--- src/rtl/ex_muldiv.sv ---
// Iterative 32-bit multiply/divide unit for the EXECUTE stage; owns HI/LO and
// stalls HI/LO-class instructions while a MULT/DIV is still in flight.
module ex_muldiv #(
  parameter int unsigned WIDTH   = 32,
  parameter logic [31:0] DIV0_LO = 32'hFFFF_FFFF
) (
  input  logic             clk,
  input  logic             rst_n,
  input  logic [3:0]       ex_ctl,
  input  logic [5:0]       funct,
  input  logic [WIDTH-1:0] op_a,
  input  logic [WIDTH-1:0] op_b,
  input  logic             flush,
  output logic             stall,
  output logic             busy,
  output logic [WIDTH-1:0] hilo_out,
  output logic [WIDTH-1:0] hi,
  output logic [WIDTH-1:0] lo
);

  localparam int unsigned CntW = $clog2(WIDTH);

  localparam logic [5:0] FnMfhi = 6'h10;
  localparam logic [5:0] FnMthi = 6'h11;
  localparam logic [5:0] FnMflo = 6'h12;
  localparam logic [5:0] FnMtlo = 6'h13;

  typedef enum logic [1:0] {StIdle, StRun, StFix} state_e;

  state_e               state_q, state_d;
  logic [2*WIDTH-1:0]   prod_q, prod_d;
  logic [WIDTH-1:0]     b_q, b_d;
  logic [WIDTH-1:0]     a_raw_q, a_raw_d;
  logic [WIDTH-1:0]     hi_q, hi_d;
  logic [WIDTH-1:0]     lo_q, lo_d;
  logic [CntW-1:0]      cnt_q, cnt_d;
  logic                 is_div_q, is_div_d;
  logic                 neg_res_q, neg_res_d;
  logic                 neg_rem_q, neg_rem_d;
  logic                 div0_q, div0_d;

  logic valid, hilo_op, is_muldiv, accept, start;
  logic a_neg, b_neg;
  logic [WIDTH-1:0] a_mag, b_mag;
  logic unused_ctl;

  assign unused_ctl = ^{ex_ctl[3], ex_ctl[0]};

  assign valid     = (ex_ctl[2:1] == 2'b10) && !flush;
  assign hilo_op   = funct inside {6'h10, 6'h11, 6'h12, 6'h13, 6'h18, 6'h19, 6'h1A, 6'h1B};
  assign is_muldiv = (funct[5:2] == 4'b0110);
  assign busy      = (state_q != StIdle);
  assign stall     = busy && valid && hilo_op;
  assign accept    = valid && hilo_op && !stall;
  assign start     = accept && is_muldiv;

  // funct[0]==0 selects the signed variants (MULT, DIV)
  assign a_neg = !funct[0] && op_a[WIDTH-1];
  assign b_neg = !funct[0] && op_b[WIDTH-1];
  assign a_mag = a_neg ? -op_a : op_a;
  assign b_mag = b_neg ? -op_b : op_b;

  // Shift-add multiply: multiplier sits in the low half and shifts out as the product grows.
  logic [WIDTH:0]     mul_sum;
  logic [2*WIDTH-1:0] mul_next;
  assign mul_sum  = {1'b0, prod_q[2*WIDTH-1:WIDTH]} + (prod_q[0] ? {1'b0, b_q} : '0);
  assign mul_next = {mul_sum, prod_q[WIDTH-1:1]};

  // Restoring divide: remainder in the high half, dividend/quotient in the low half.
  logic [WIDTH:0]     div_shift, div_rem;
  logic               div_ge;
  logic [2*WIDTH-1:0] div_next;
  assign div_shift = {prod_q[2*WIDTH-1:WIDTH], prod_q[WIDTH-1]};
  assign div_ge    = div_shift >= {1'b0, b_q};
  assign div_rem   = div_ge ? div_shift - {1'b0, b_q} : div_shift;
  assign div_next  = {div_rem[WIDTH-1:0], prod_q[WIDTH-2:0], div_ge};

  logic [2*WIDTH-1:0] prod_neg;
  logic [WIDTH-1:0]   res_hi, res_lo;
  assign prod_neg = -prod_q;

  always_comb begin
    res_hi = '0;
    res_lo = '0;
    if (!is_div_q) begin
      res_hi = neg_res_q ? prod_neg[2*WIDTH-1:WIDTH] : prod_q[2*WIDTH-1:WIDTH];
      res_lo = neg_res_q ? prod_neg[WIDTH-1:0] : prod_q[WIDTH-1:0];
    end else if (div0_q) begin
      res_hi = a_raw_q;
      res_lo = DIV0_LO[WIDTH-1:0];
    end else begin
      res_hi = neg_rem_q ? -prod_q[2*WIDTH-1:WIDTH] : prod_q[2*WIDTH-1:WIDTH];
      res_lo = neg_res_q ? -prod_q[WIDTH-1:0] : prod_q[WIDTH-1:0];
    end
  end

  always_comb begin
    state_d   = state_q;
    prod_d    = prod_q;
    b_d       = b_q;
    a_raw_d   = a_raw_q;
    hi_d      = hi_q;
    lo_d      = lo_q;
    cnt_d     = cnt_q;
    is_div_d  = is_div_q;
    neg_res_d = neg_res_q;
    neg_rem_d = neg_rem_q;
    div0_d    = div0_q;
    unique case (state_q)
      StIdle: begin
        if (start) begin
          state_d   = StRun;
          prod_d    = {{WIDTH{1'b0}}, a_mag};
          b_d       = b_mag;
          a_raw_d   = op_a;
          cnt_d     = CntW'(WIDTH - 1);
          is_div_d  = funct[1];
          neg_res_d = a_neg ^ b_neg;
          neg_rem_d = a_neg;
          div0_d    = (op_b == '0);
        end else if (accept && funct == FnMthi) begin
          hi_d = op_a;
        end else if (accept && funct == FnMtlo) begin
          lo_d = op_a;
        end
      end
      StRun: begin
        prod_d = is_div_q ? div_next : mul_next;
        if (cnt_q == '0) state_d = StFix;
        else             cnt_d   = cnt_q - 1'b1;
      end
      StFix: begin
        hi_d    = res_hi;
        lo_d    = res_lo;
        state_d = StIdle;
      end
      default: state_d = StIdle;
    endcase
  end

  always_ff @(posedge clk) begin
    if (!rst_n) begin
      state_q   <= StIdle;
      prod_q    <= '0;
      b_q       <= '0;
      a_raw_q   <= '0;
      hi_q      <= '0;
      lo_q      <= '0;
      cnt_q     <= '0;
      is_div_q  <= 1'b0;
      neg_res_q <= 1'b0;
      neg_rem_q <= 1'b0;
      div0_q    <= 1'b0;
    end else begin
      state_q   <= state_d;
      prod_q    <= prod_d;
      b_q       <= b_d;
      a_raw_q   <= a_raw_d;
      hi_q      <= hi_d;
      lo_q      <= lo_d;
      cnt_q     <= cnt_d;
      is_div_q  <= is_div_d;
      neg_res_q <= neg_res_d;
      neg_rem_q <= neg_rem_d;
      div0_q    <= div0_d;
    end
  end

  always_comb begin
    hilo_out = '0;
    if (valid && funct == FnMfhi)      hilo_out = hi_q;
    else if (valid && funct == FnMflo) hilo_out = lo_q;
  end

  assign hi = hi_q;
  assign lo = lo_q;

endmodule

--- config.mk ---
export PLATFORM = ihp-sg13g2
export DESIGN_NAME = ex_muldiv
export DESIGN_NICKNAME = d
export VERILOG_FILES = /design/src/rtl/ex_muldiv.sv
export SDC_FILE = /design/constraint.sdc
export NUM_CORES = 1
export LEC_CHECK = 0
export BUFFER_PORTS_ARGS = -buffer_cell sg13g2_buf_2
export CORE_MARGIN = 20
export CORE_UTILIZATION = 49
export CTS_BUF_LIST = sg13g2_buf_8
export CTS_CLUSTER_DIAMETER = 50
export DETAILED_ROUTE_END_ITERATION = 10
export PLACE_DENSITY = 0.71
export SYNTH_ARGS = -nofsm -noshare
export SYNTH_HDL_FRONTEND = slang
export SYNTH_SLANG_ARGS = --single-unit
--- constraint.sdc ---
create_clock -name clk -period 2.7 [get_ports clk]
set_input_delay 0.27 -clock clk [delete_from_list [all_inputs] [get_ports clk]]
set_output_delay 0.27 -clock clk [all_outputs]
set_load 0.005 [all_outputs]
==> results of run 1 <==
power by group through the flow:
stage / Clock, uW / Combinational (uW) / Sequential (uW)
final: 2740 / 560 / 4090
after global routing: 2880 / 611 / 4090
after CTS: 2740 / 544 / 4090
after detailed placement: 0 / 541 / 4130
after global placement: 0 / 530 / 4130
after floorplan: 0 / 403 / 4130
routing by layer:
metal	vias up	global-route usage, %	wire [um]
Metal4	20	0.401	5940
Metal5	-	0	108
Metal2	9241	29.8	43100
Metal1	9923	-	-
Metal3	868	19.3	39900
placed cells by master (no fill, tap or decap), types with 24 or more instances in the layout:
| master | Yosys | layout |
|---|---|---|
| xnor2_1 | 204 | 204 |
| nor4_1 | 24 | 24 |
| tiehi | 1 | 203 |
| nand4_1 | 39 | 39 |
| buf_2 | 45 | 187 |
| nor2b_1 | 100 | 100 |
| and2_1 | 122 | 122 |
| buf_1 | 276 | 300 |
| a21oi_1 | 217 | 216 |
| buf_8 | 22 | 66 |
| xor2_1 | 69 | 69 |
| a22oi_1 | 51 | 51 |
| o21ai_1 | 313 | 313 |
| nor3_1 | 43 | 43 |
| or2_1 | 33 | 33 |
| nor2_1 | 236 | 236 |
| inv_1 | 98 | 101 |
| nand2b_1 | 58 | 58 |
| dfrbpq_1 | 203 | 203 |
| a221oi_1 | 67 | 67 |
| nand2_1 | 295 | 295 |
| nand3_1 | 86 | 86 |
| mux2_1 | 56 | 56 |
state kept, by name, indices dropped and copies added (netlist names):
name and flops:
cnt_q 5, state_q 2, neg_res_q 1, neg_rem_q 1
lo 32, div0_q 1, prod_q 64, a_raw_q 32
b_q 32, is_div_q 1, hi 32
per-stage QoR:
| stage | hold WS (ns) | power (uW) | util, % |
|---|---|---|---|
| after global placement | 0.290 | 4660 | 53.4 |
| after detailed placement | 0.306 | 4680 | 53.4 |
| final | 0.180 | 7400 | 55.7 |
| after CTS | 0.150 | 7380 | 55.7 |
| after global routing | 0.141 | 7580 | 55.7 |
| after floorplan | 0.277 | 4530 | - |
final cells by class:
type,count,area (sq um),area share [%]
tie,203,1470,3.82
multi-input combinational,2096,21000,54.5
clock inverter,12,107,0.278
clock buffer,62,1460,3.79
timing repair buffer,494,4010,10.4
sequential,203,9940,25.8
inverter,101,555,1.44
kinds of logic (layout without fill, tap and decap cells):
logic type	Yosys count	after routing	synth area share, %
multiplexers	57	57	2.99
other	1	203	0.0209
flip-flops	203	203	28.7
buffers and inverters	455	669	10.7
AND/OR/NAND/NOR	1094	1094	27.0
XOR/XNOR	273	273	11.4
AO/OA/AOI/OAI	672	672	19.2
worst max-delay path, stage by stage (launching register included):
cell and delay [ns]:
dfrbpq_1 0.23, nand2b_1 0.13, a221oi_1 0.13, buf_1 0.14
o21ai_1 0.11, buf_1 0.11, and3_1 0.10, o21ai_1 0.27
a21oi_2 0.16, nor4_1 0.25, nor3_2 0.13, a21oi_1 0.13
nor2_1 0.14, mux2_1 0.16, nand4_1 0.13, o21ai_1 0.11
worst max path at each step:
| stage | from | to | slack (ns) | cells past startpoint |
|---|---|---|---|---|
| after floorplan | prod_q[34] | hi[31] | 0.41 | 19 |
| after global placement | op_b[0] | b_q[31] | 0.14 | 14 |
| after detailed placement | op_b[0] | b_q[31] | 0.10 | 14 |
| after CTS | b_q[1] | prod_q[57] | 0.15 | 15 |
| after global routing | b_q[1] | prod_q[57] | 0.02 | 15 |
| final | b_q[1] | prod_q[57] | 0.15 | 15 |
==> summary.txt, run 1 <==
Outcome
  – Run status: finished, final reports clean

Timing
  – Minimum clock period: 2.55 ns
  – Hold Vio Cnt, Final: 0
  – Setup repair after global routing missed its margin: false
  – Number of max-fanout violations in the final report: 0
  – Final Worst Setup Slack: 0.147 ns
  – Pins over their slew limit: 0
  – Final clock period utilization by the worst path: 94.6%
  – Slew headroom: 74.6%
  – Achievable Freq: 0.392 GHz
  – Worst-Margin Slew: 0.638 ns
  – Skew final: 0.0205 ns
  – Setup Total Neg Slack: 0 ns
  – Count of endpoints failing setup in the final report: 0

Power
  – Power per cell area: 192 nW/um^2
  – Register share of total power: 55.3%
  – Maximum VDD drop: 5.27 mV
  – Leakage Power: 2.07 uW
  – Switching share of total power: 18.8%
  – Switching Power: 1390 uW
  – Clock network fraction of design power: 37.1%
  – Relative contribution of combinational cells to total power: 7.6%
  – Internal Dissipation: 6000 uW

Floorplan
  – Num tapcells: 0
  – Effective utilization at floorplan: 50.1%
  – Placement Rows: 69
  – Die X-Extent: 306 um
  – Floorplan die area: 93,600 sq um
  – Area of the placeable core: 69,200 sq um
  – I/O pin total: 175
  – Floorplan die height: 306 um

Placement
  – Cell Count Post-Placement: 3,097
  – HPWL after detailed placement: 73.2 mm
  – Total cell area at the placement stage: 37,000 sq um
  – Port Buf Inserts: 172
  – Weighted congestion reported at the end of routability-driven placement: 0.564
  – Post-Place Worst Slack: 0.102 ns

Hold path
  – Classification of the worst-slack hold path: in2reg
  – Hold Path Cell Cnt: 3
  – Beginning of the worst hold path: op_b[24]
  – Worst Hold End: b_q[24]

Synth
  – Most frequently used cell type in the post-synthesis netlist: o21ai_1
  – Distinct cells, synth: 39
  – Post-synth top area share: 28.7%
  – Sequential-to-total area share from yosys stat: 28.7%
  – Cell count after synthesis: 2,755
  – Post-Syn Area: 34,700 sq um
  – Leading post-synthesis cells by cell area: dfrbpq_1 29%, xnor2_1 8.5%, o21ai_1 8.2%
  – Primary flip-flop cell chosen by synthesis mapping: dfrbpq_1
  – Largest area contributor in the netlist: dfrbpq_1
  – Mean cell area of the mapped netlist: 12.6 sq um
  – Number of warnings reported in the yosys synthesis log: 1
  – Commonest cells in the netlist: 313 x o21ai_1, 295 x nand2_1, 276 x buf_1
  – Synth Register Bits: 203

Routing
  – DRC Markers: 0
  – Post-DR vias/cell: 6.32
  – WL per Instance: 28.1 um
  – Routed wire length: 89.0 mm
  – Total iterations of the first detailed-routing run: 5
  – Antenna-violating nets left: 0
  – DRC violation total after the first TritonRoute iteration: 1,656
  – Vias post-DR: 20,052

GRT
  – Wire length of the first global-routing pass: 134 mm
  – Total gr overflow: 0
  – Vias in the first global route: 19,037
  – Overall Global Routing Usage: 12.1%
  – Initial antenna violation count: 0
  – Largest net degree at the start of global routing: 9

Clocking
  – # hold bufs at CTS: 0
  – Resized cells post-CTS: 0
  – Clock transition at the register clock pins on the worst setup and hold paths after CTS: 0.03 ns
  – Cts bufs inserted: 47
  – CTS H-tree lvls: 3
  – Clock sink total: 203
  – CTS max path bufs: 3
  – Root buffer cell: buf_8
  – Post-CTS setup-driven buffer insertion count: 0
  – Clock latency of the later-clocked register in the worst-skew pair: 0.31 ns
  – CTS tree: done

Setup path
  – Worst reg2reg path startpoint: b_q[1]
  – Worst r2r path cells: 15
  – CP max FO: 5
  – RR Endpoint: prod_q[57]
  – Category of the worst setup path launch point: flip-flop
  – Critical path start-end classification: reg2reg
  – Nature of the critical path endpoint: flip-flop
  – WP data required: 2.88 ns
  – WP data arrival: 2.73 ns
  – Reg-to-reg setup timing slack: 0.15 ns

Layout
  – Area of all placed cells without fillers: 38,600 sq um
  – Count of placed standard cells in the final layout, fillers left out: 3,171
  – Layout overhead on the synthesized area: 11.3%
  – Share of post-route cells with drive strength above 1: 9.11%
  – Layout Nets: 3,223
  – Ant diodes: 0
  – # fillers: 4,046

Run
  – Max cap viols: 0
Note: power is estimated with default switching activity, not from simulation.
==> run 2: changes to the inputs <==
CORE_MARGIN = 35   (was 20)
==> summary.txt, run 2 (synthesis results as in run 1) <==
Setup path
  – List of cells traversed by the critical path: nor2b_1, a221oi_1, buf_1, o21ai_1, buf_1, and3_1, o21ai_1, buf_2, a21oi_1, nor4_1, nor3_2, a21oi_1, nor2_1, or3_1, nand4_1, o21ai_1
  – Biggest cell delay along the critical path: 0.25 ns
  – Category of the worst setup path launch point: flip-flop
  – WP data required: 2.87 ns
  – Cell type with the highest occurrence count on the critical path: o21ai_1
  – RR Endpoint: prod_q[57]
  – CP max FO: 4
  – Worst reg2reg path startpoint: b_q[1]
  – Reg-to-reg setup timing slack: 0.20 ns
  – Worst r2r path cells: 16
  – WP data arrival: 2.66 ns
  – Critical path start-end classification: reg2reg
  – Nature of the critical path endpoint: flip-flop
  – Dominant delay contributor by cell family on the critical path: simple AND/OR/NAND/NOR gates
  – Critical-path top delay cell: dfrbpq_1
  – Bufs and invs on worst path: 3
  – Startpoint of the worst setup timing path: b_q[1]

Hold path
  – Hold Path Cell Cnt: 2
  – Beginning of the worst hold path: op_b[31]
  – Worst Hold End: div0_q
  – Classification of the worst-slack hold path: in2reg

Routing
  – Total length of routed Metal4 wires: 7.03 mm
  – DRC Markers: 0
  – DRC violation total after the first TritonRoute iteration: 1,527
  – Antenna-violating nets left: 0
  – Post-DR vias/cell: 6.34
  – Total iterations of the first detailed-routing run: 5
  – Metal2 routed wirelength after detailed routing: 43.2 mm
  – Routed wire length: 91.6 mm
  – WL per Instance: 28.9 um
  – Vias post-DR: 20,127
  – Metal3 wire len: 41.3 mm

Clocking
  – CTS max path bufs: 3
  – Clock sink total: 203
  – # hold bufs at CTS: 0
  – CTS H-tree lvls: 3
  – Clock latency of the later-clocked register in the worst-skew pair: 0.30 ns
  – Clock transition at the register clock pins on the worst setup and hold paths after CTS: 0.03 ns
  – CTS tree: done
  – Cts bufs inserted: 48
  – Root buffer cell: buf_8

Floorplan
  – Area of the placeable core: 69,400 sq um
  – Floorplan die area: 113,000 sq um
  – Num tapcells: 0
  – Floorplan die height: 336 um
  – I/O pin total: 175
  – Effective utilization at floorplan: 50.0%
  – Die X-Extent: 336 um
  – Placement Rows: 69

GRT
  – Wire length of the first global-routing pass: 136 mm
  – Initial antenna violation count: 0
  – Largest net degree at the start of global routing: 9
  – Overall Global Routing Usage: 10.2%
  – Total gr overflow: 0
  – Vias in the first global route: 19,153

Timing
  – Slew headroom: 82.1%
  – Final Worst Setup Slack: 0.204 ns
  – Hold Vio Cnt, Final: 0
  – Skew final: 0.0172 ns
  – Final clock period utilization by the worst path: 92.4%
  – Pins over their slew limit: 0
  – Setup Total Neg Slack: 0 ns
  – Worst-Margin Slew: 0.449 ns
  – Minimum clock period: 2.50 ns
  – Achievable Freq: 0.401 GHz
  – Count of endpoints failing setup in the final report: 0
  – Number of max-fanout violations in the final report: 0
  – Setup repair after global routing missed its margin: false

Layout
  – Sequential cell area: 9940 sq um
  – Ant diodes: 0
  – # fillers: 4,037
  – Share of post-route cells with drive strength above 1: 8.95%
  – Register name with the most flops: prod_q
  – Most common library cell in the layout ignoring fill and taps: o21ai_1
  – Flip-flop count of the largest register after layout: 64
  – Most used cells in the layout excluding fill and tap cells: 313 x o21ai_1, 307 x buf_1, 295 x nand2_1
  – Layout overhead on the synthesized area: 11.0%
  – Layout Nets: 3,224
  – Area of the multi-input gates: 21,000 sq um

Placement
  – Port Buf Inserts: 172
  – Weighted congestion reported at the end of routability-driven placement: 0.572
  – Post-Place Worst Slack: 0.0862 ns
  – HPWL after detailed placement: 76.5 mm

Run
  – Max cap viols: 0

Power
  – Maximum VDD drop: 15.9 mV
  – Leakage Power: 2.09 uW
  – Power per cell area: 188 nW/um^2

Outcome
  – Run status: finished, final reports clean
[run 2: cell count changes in the layout (fill, tap and decap cells not counted), sizes merged]
cell / delta
buf: -8
inv: +11
[run 2: worst max path at each step]
stage,end,cells after the start
floorplan,hi[31],19
global placement,prod_q[31],13
detailed placement,prod_q[31],13
CTS,prod_q[60],16
global route,prod_q[40],16
finish,prod_q[57],16
[run 2: worst register-to-register path: cells and delay by family, from the launching register on]
kind            cells  stage delay, ns
compound gates      6            0.67
flops               1            0.25
buf+inv             3            0.37
simple gates        7            1.11
[run 2: timing repair]
item / CTS / global route
setup endpoints to repair: 0 / 9
setup buffers: 0 / 5
endpoints found under the hold margin: 0 / 0
gates resized for setup: 0 / 3
[run 2: per-stage QoR]
stage	hold slack, ns	util, %	total power (uW)	cell area (sq um)	instances
6_report	0.165	55.5	7230	38500	3174
5_1_grt	0.139	55.5	7410	38500	3174
4_1_cts	0.138	55.4	7210	38400	3169
3_5_place_dp	0.305	53.2	4670	36900	3092
3_3_place_gp	0.290	53.2	4660	36900	3092
2_1_floorplan	0.277	-	4530	36100	2957
[run 2: area by class of cell]
class                           count  share of cell area, %
Inverter                          101                   1.44
Timing Repair Buffer              494                   10.3
Sequential cell                   203                   25.8
Multi-Input combinational cell   2096                   54.7
Clock inverter                     23                  0.594
Tie cell                          203                   3.83
Clock buffer                       54                   3.31
[run 2: routing by layer]
| metal | up-vias | share of wire, % | track usage, % |
|---|---|---|---|
| Metal1 | 9937 | - | - |
| Metal2 | 9221 | 47 | 24.4 |
| Metal3 | 944 | 45 | 16.6 |
| Metal4 | 25 | 7.7 | 0.582 |
| Metal5 | - | 0.14 | 0 |
[run 2: power by group]
| group | switching [uW] | internal (uW) |
|---|---|---|
| logic | 348 | 206 |
| clock network | 1030 | 1540 |
| registers | 9.43 | 4080 |
==> run 3: changes to the inputs <==
CTS_BUF_LIST = sg13g2_buf_16   (was sg13g2_buf_8)
==> summary.txt, run 3 (synthesis results as in run 1) <==
Layout
  – # fillers: 3,929
  – Layout overhead on the synthesized area: 14.5%
  – Share of post-route cells with drive strength above 1: 9.01%
  – Final core utilization: 57.2%
  – Most used cells in the layout excluding fill and tap cells: 313 x o21ai_1, 309 x buf_1, 295 x nand2_1
  – Layout Nets: 3,226
  – Register name with the most flops: prod_q
  – Ant diodes: 0
  – Most common library cell in the layout ignoring fill and taps: o21ai_1
  – Flip-flop count of the largest register after layout: 64

Hold path
  – Beginning of the worst hold path: op_b[31]
  – Classification of the worst-slack hold path: in2reg

Timing
  – Slew headroom: 81.4%
  – Achievable Freq: 0.399 GHz
  – Pins over their slew limit: 0
  – Skew final: 0.0101 ns
  – Setup Total Neg Slack: 0 ns
  – Setup repair after global routing missed its margin: false
  – Hold Vio Cnt, Final: 0
  – Final clock period utilization by the worst path: 92.9%
  – Worst-Margin Slew: 0.468 ns
  – Minimum clock period: 2.51 ns
  – Number of max-fanout violations in the final report: 0
  – Count of endpoints failing setup in the final report: 0

Power
  – Switching Power: 1610 uW
  – Register share of total power: 46.0%
  – Switching share of total power: 18.1%
  – Leakage Power: 2.05 uW
  – Relative contribution of combinational cells to total power: 6.3%
  – Power per cell area: 225 nW/um^2
  – Maximum VDD drop: 19.9 mV
  – Clock network fraction of design power: 47.8%
  – Internal Dissipation: 7310 uW

Setup path
  – Critical path start-end classification: reg2reg
  – WP data arrival: 2.65 ns
  – WP data required: 2.84 ns
  – Startpoint of the worst setup timing path: prod_q[1]
  – Worst reg2reg path startpoint: prod_q[1]
  – Critical-path top delay cell: or4_1
  – Nature of the critical path endpoint: flip-flop
  – CP max FO: 8
  – Biggest cell delay along the critical path: 0.30 ns
  – List of cells traversed by the critical path: or4_1, nor4_2, nand4_1, nand3b_1, or4_1, or2_1, buf_1, nor3_1, nor2_1, xnor2_1, nor2_1, a221oi_1, a21oi_1
  – Category of the worst setup path launch point: flip-flop

Floorplan
  – Num tapcells: 0
  – Area of the placeable core: 69,400 sq um
  – Effective utilization at floorplan: 50.0%
  – I/O pin total: 175
  – Floorplan die height: 336 um
  – Die X-Extent: 336 um
  – Floorplan die area: 113,000 sq um
  – Placement Rows: 69

Routing
  – DRC violation total after the first TritonRoute iteration: 1,593
  – Post-DR vias/cell: 6.36
  – Antenna-violating nets left: 0
  – Routed wire length: 92.5 mm
  – WL per Instance: 29.1 um
  – DRC Markers: 0
  – Total iterations of the first detailed-routing run: 5
  – Vias post-DR: 20,191

Outcome
  – Run status: finished, final reports clean

Placement
  – HPWL after detailed placement: 76.5 mm
  – Weighted congestion reported at the end of routability-driven placement: 0.572
  – Port Buf Inserts: 172

GRT
  – Largest net degree at the start of global routing: 9
  – Vias in the first global route: 19,187
  – Wire length of the first global-routing pass: 137 mm
  – Total gr overflow: 0
  – Initial antenna violation count: 1
  – Overall Global Routing Usage: 10.3%

Clocking
  – Clock latency of the later-clocked register in the worst-skew pair: 0.27 ns
  – CTS H-tree lvls: 3
  – Clock transition at the register clock pins on the worst setup and hold paths after CTS: 0.02 ns
  – Cts bufs inserted: 48
  – CTS tree: done
  – CTS max path bufs: 3
  – Root buffer cell: buf_16
  – Clock sink total: 203

Run
  – Max cap viols: 0
-- run 3: cell count changes in the layout (fill, tap and decap cells not counted), sizes merged --
cell / change
buf: +3
inv: -1
-- run 3: power groups by stage --
stage / sequential, uW / combinational (uW) / clock, uW
after floorplan: 4130 / 403 / 0
after global placement: 4130 / 528 / 0
after detailed placement: 4130 / 539 / 0
after CTS: 4100 / 543 / 4270
after global routing: 4100 / 611 / 4400
final: 4100 / 558 / 4260
-- run 3: final timing paths --
check,endpoint,slack (ns),cells after the start
worst max-delay path,hi[15],0.19,13
worst min-delay path,div0_q,0.20,2
worst max register to register,hi[15],0.19,13
worst min register to register,cnt_q[1],0.31,2
-- run 3: through the flow --
step / power [uW] / hold slack [ns] / std cells / area (sq um) / setup slack [ns]
after floorplan: 4530 / 0.277 / 2957 / 36100 / 0.409
after global placement: 4660 / 0.290 / 3092 / 36900 / 0.130
after detailed placement: 4670 / 0.305 / 3092 / 36900 / 0.0862
after CTS: 8920 / 0.158 / 3169 / 39600 / 0.148
after global routing: 9110 / 0.167 / 3176 / 39700 / 0.0111
final: 8930 / 0.198 / 3176 / 39700 / 0.192
-- run 3: cell type report --
cell class / instances / area [sq um] / area share, %
Clock buffer: 55 / 2490 / 6.29
Clock inverter: 22 / 189 / 0.475
Inverter: 101 / 555 / 1.40
Multi-Input combinational cell: 2096 / 21000 / 53.0
Sequential cell: 203 / 9940 / 25.1
Tie cell: 203 / 1470 / 3.71
Timing Repair Buffer: 496 / 3980 / 10.0
-- run 3: critical path: cells and delay by family, from the launching register on --
family | cells | cell delay, ns
xor+xnor | 1 | 0.11
flops | 1 | 0.22
buf+inv | 1 | 0.17
simple gates | 9 | 1.69
compound gates | 2 | 0.21
-- run 3: per-layer routing --
metal	up-vias	global-route usage, %	routed length (um)
Metal3	959	16.7	41400
Metal2	9267	24.9	44000
Metal5	-	0	133
Metal4	22	0.470	6960
Metal1	9943	-	-
-- run 3: repair_timing --
action	CTS	global route
endpoints found under the setup margin	0	14
gates resized for setup	0	5
hold buffers	0	0
setup buffers	0	7
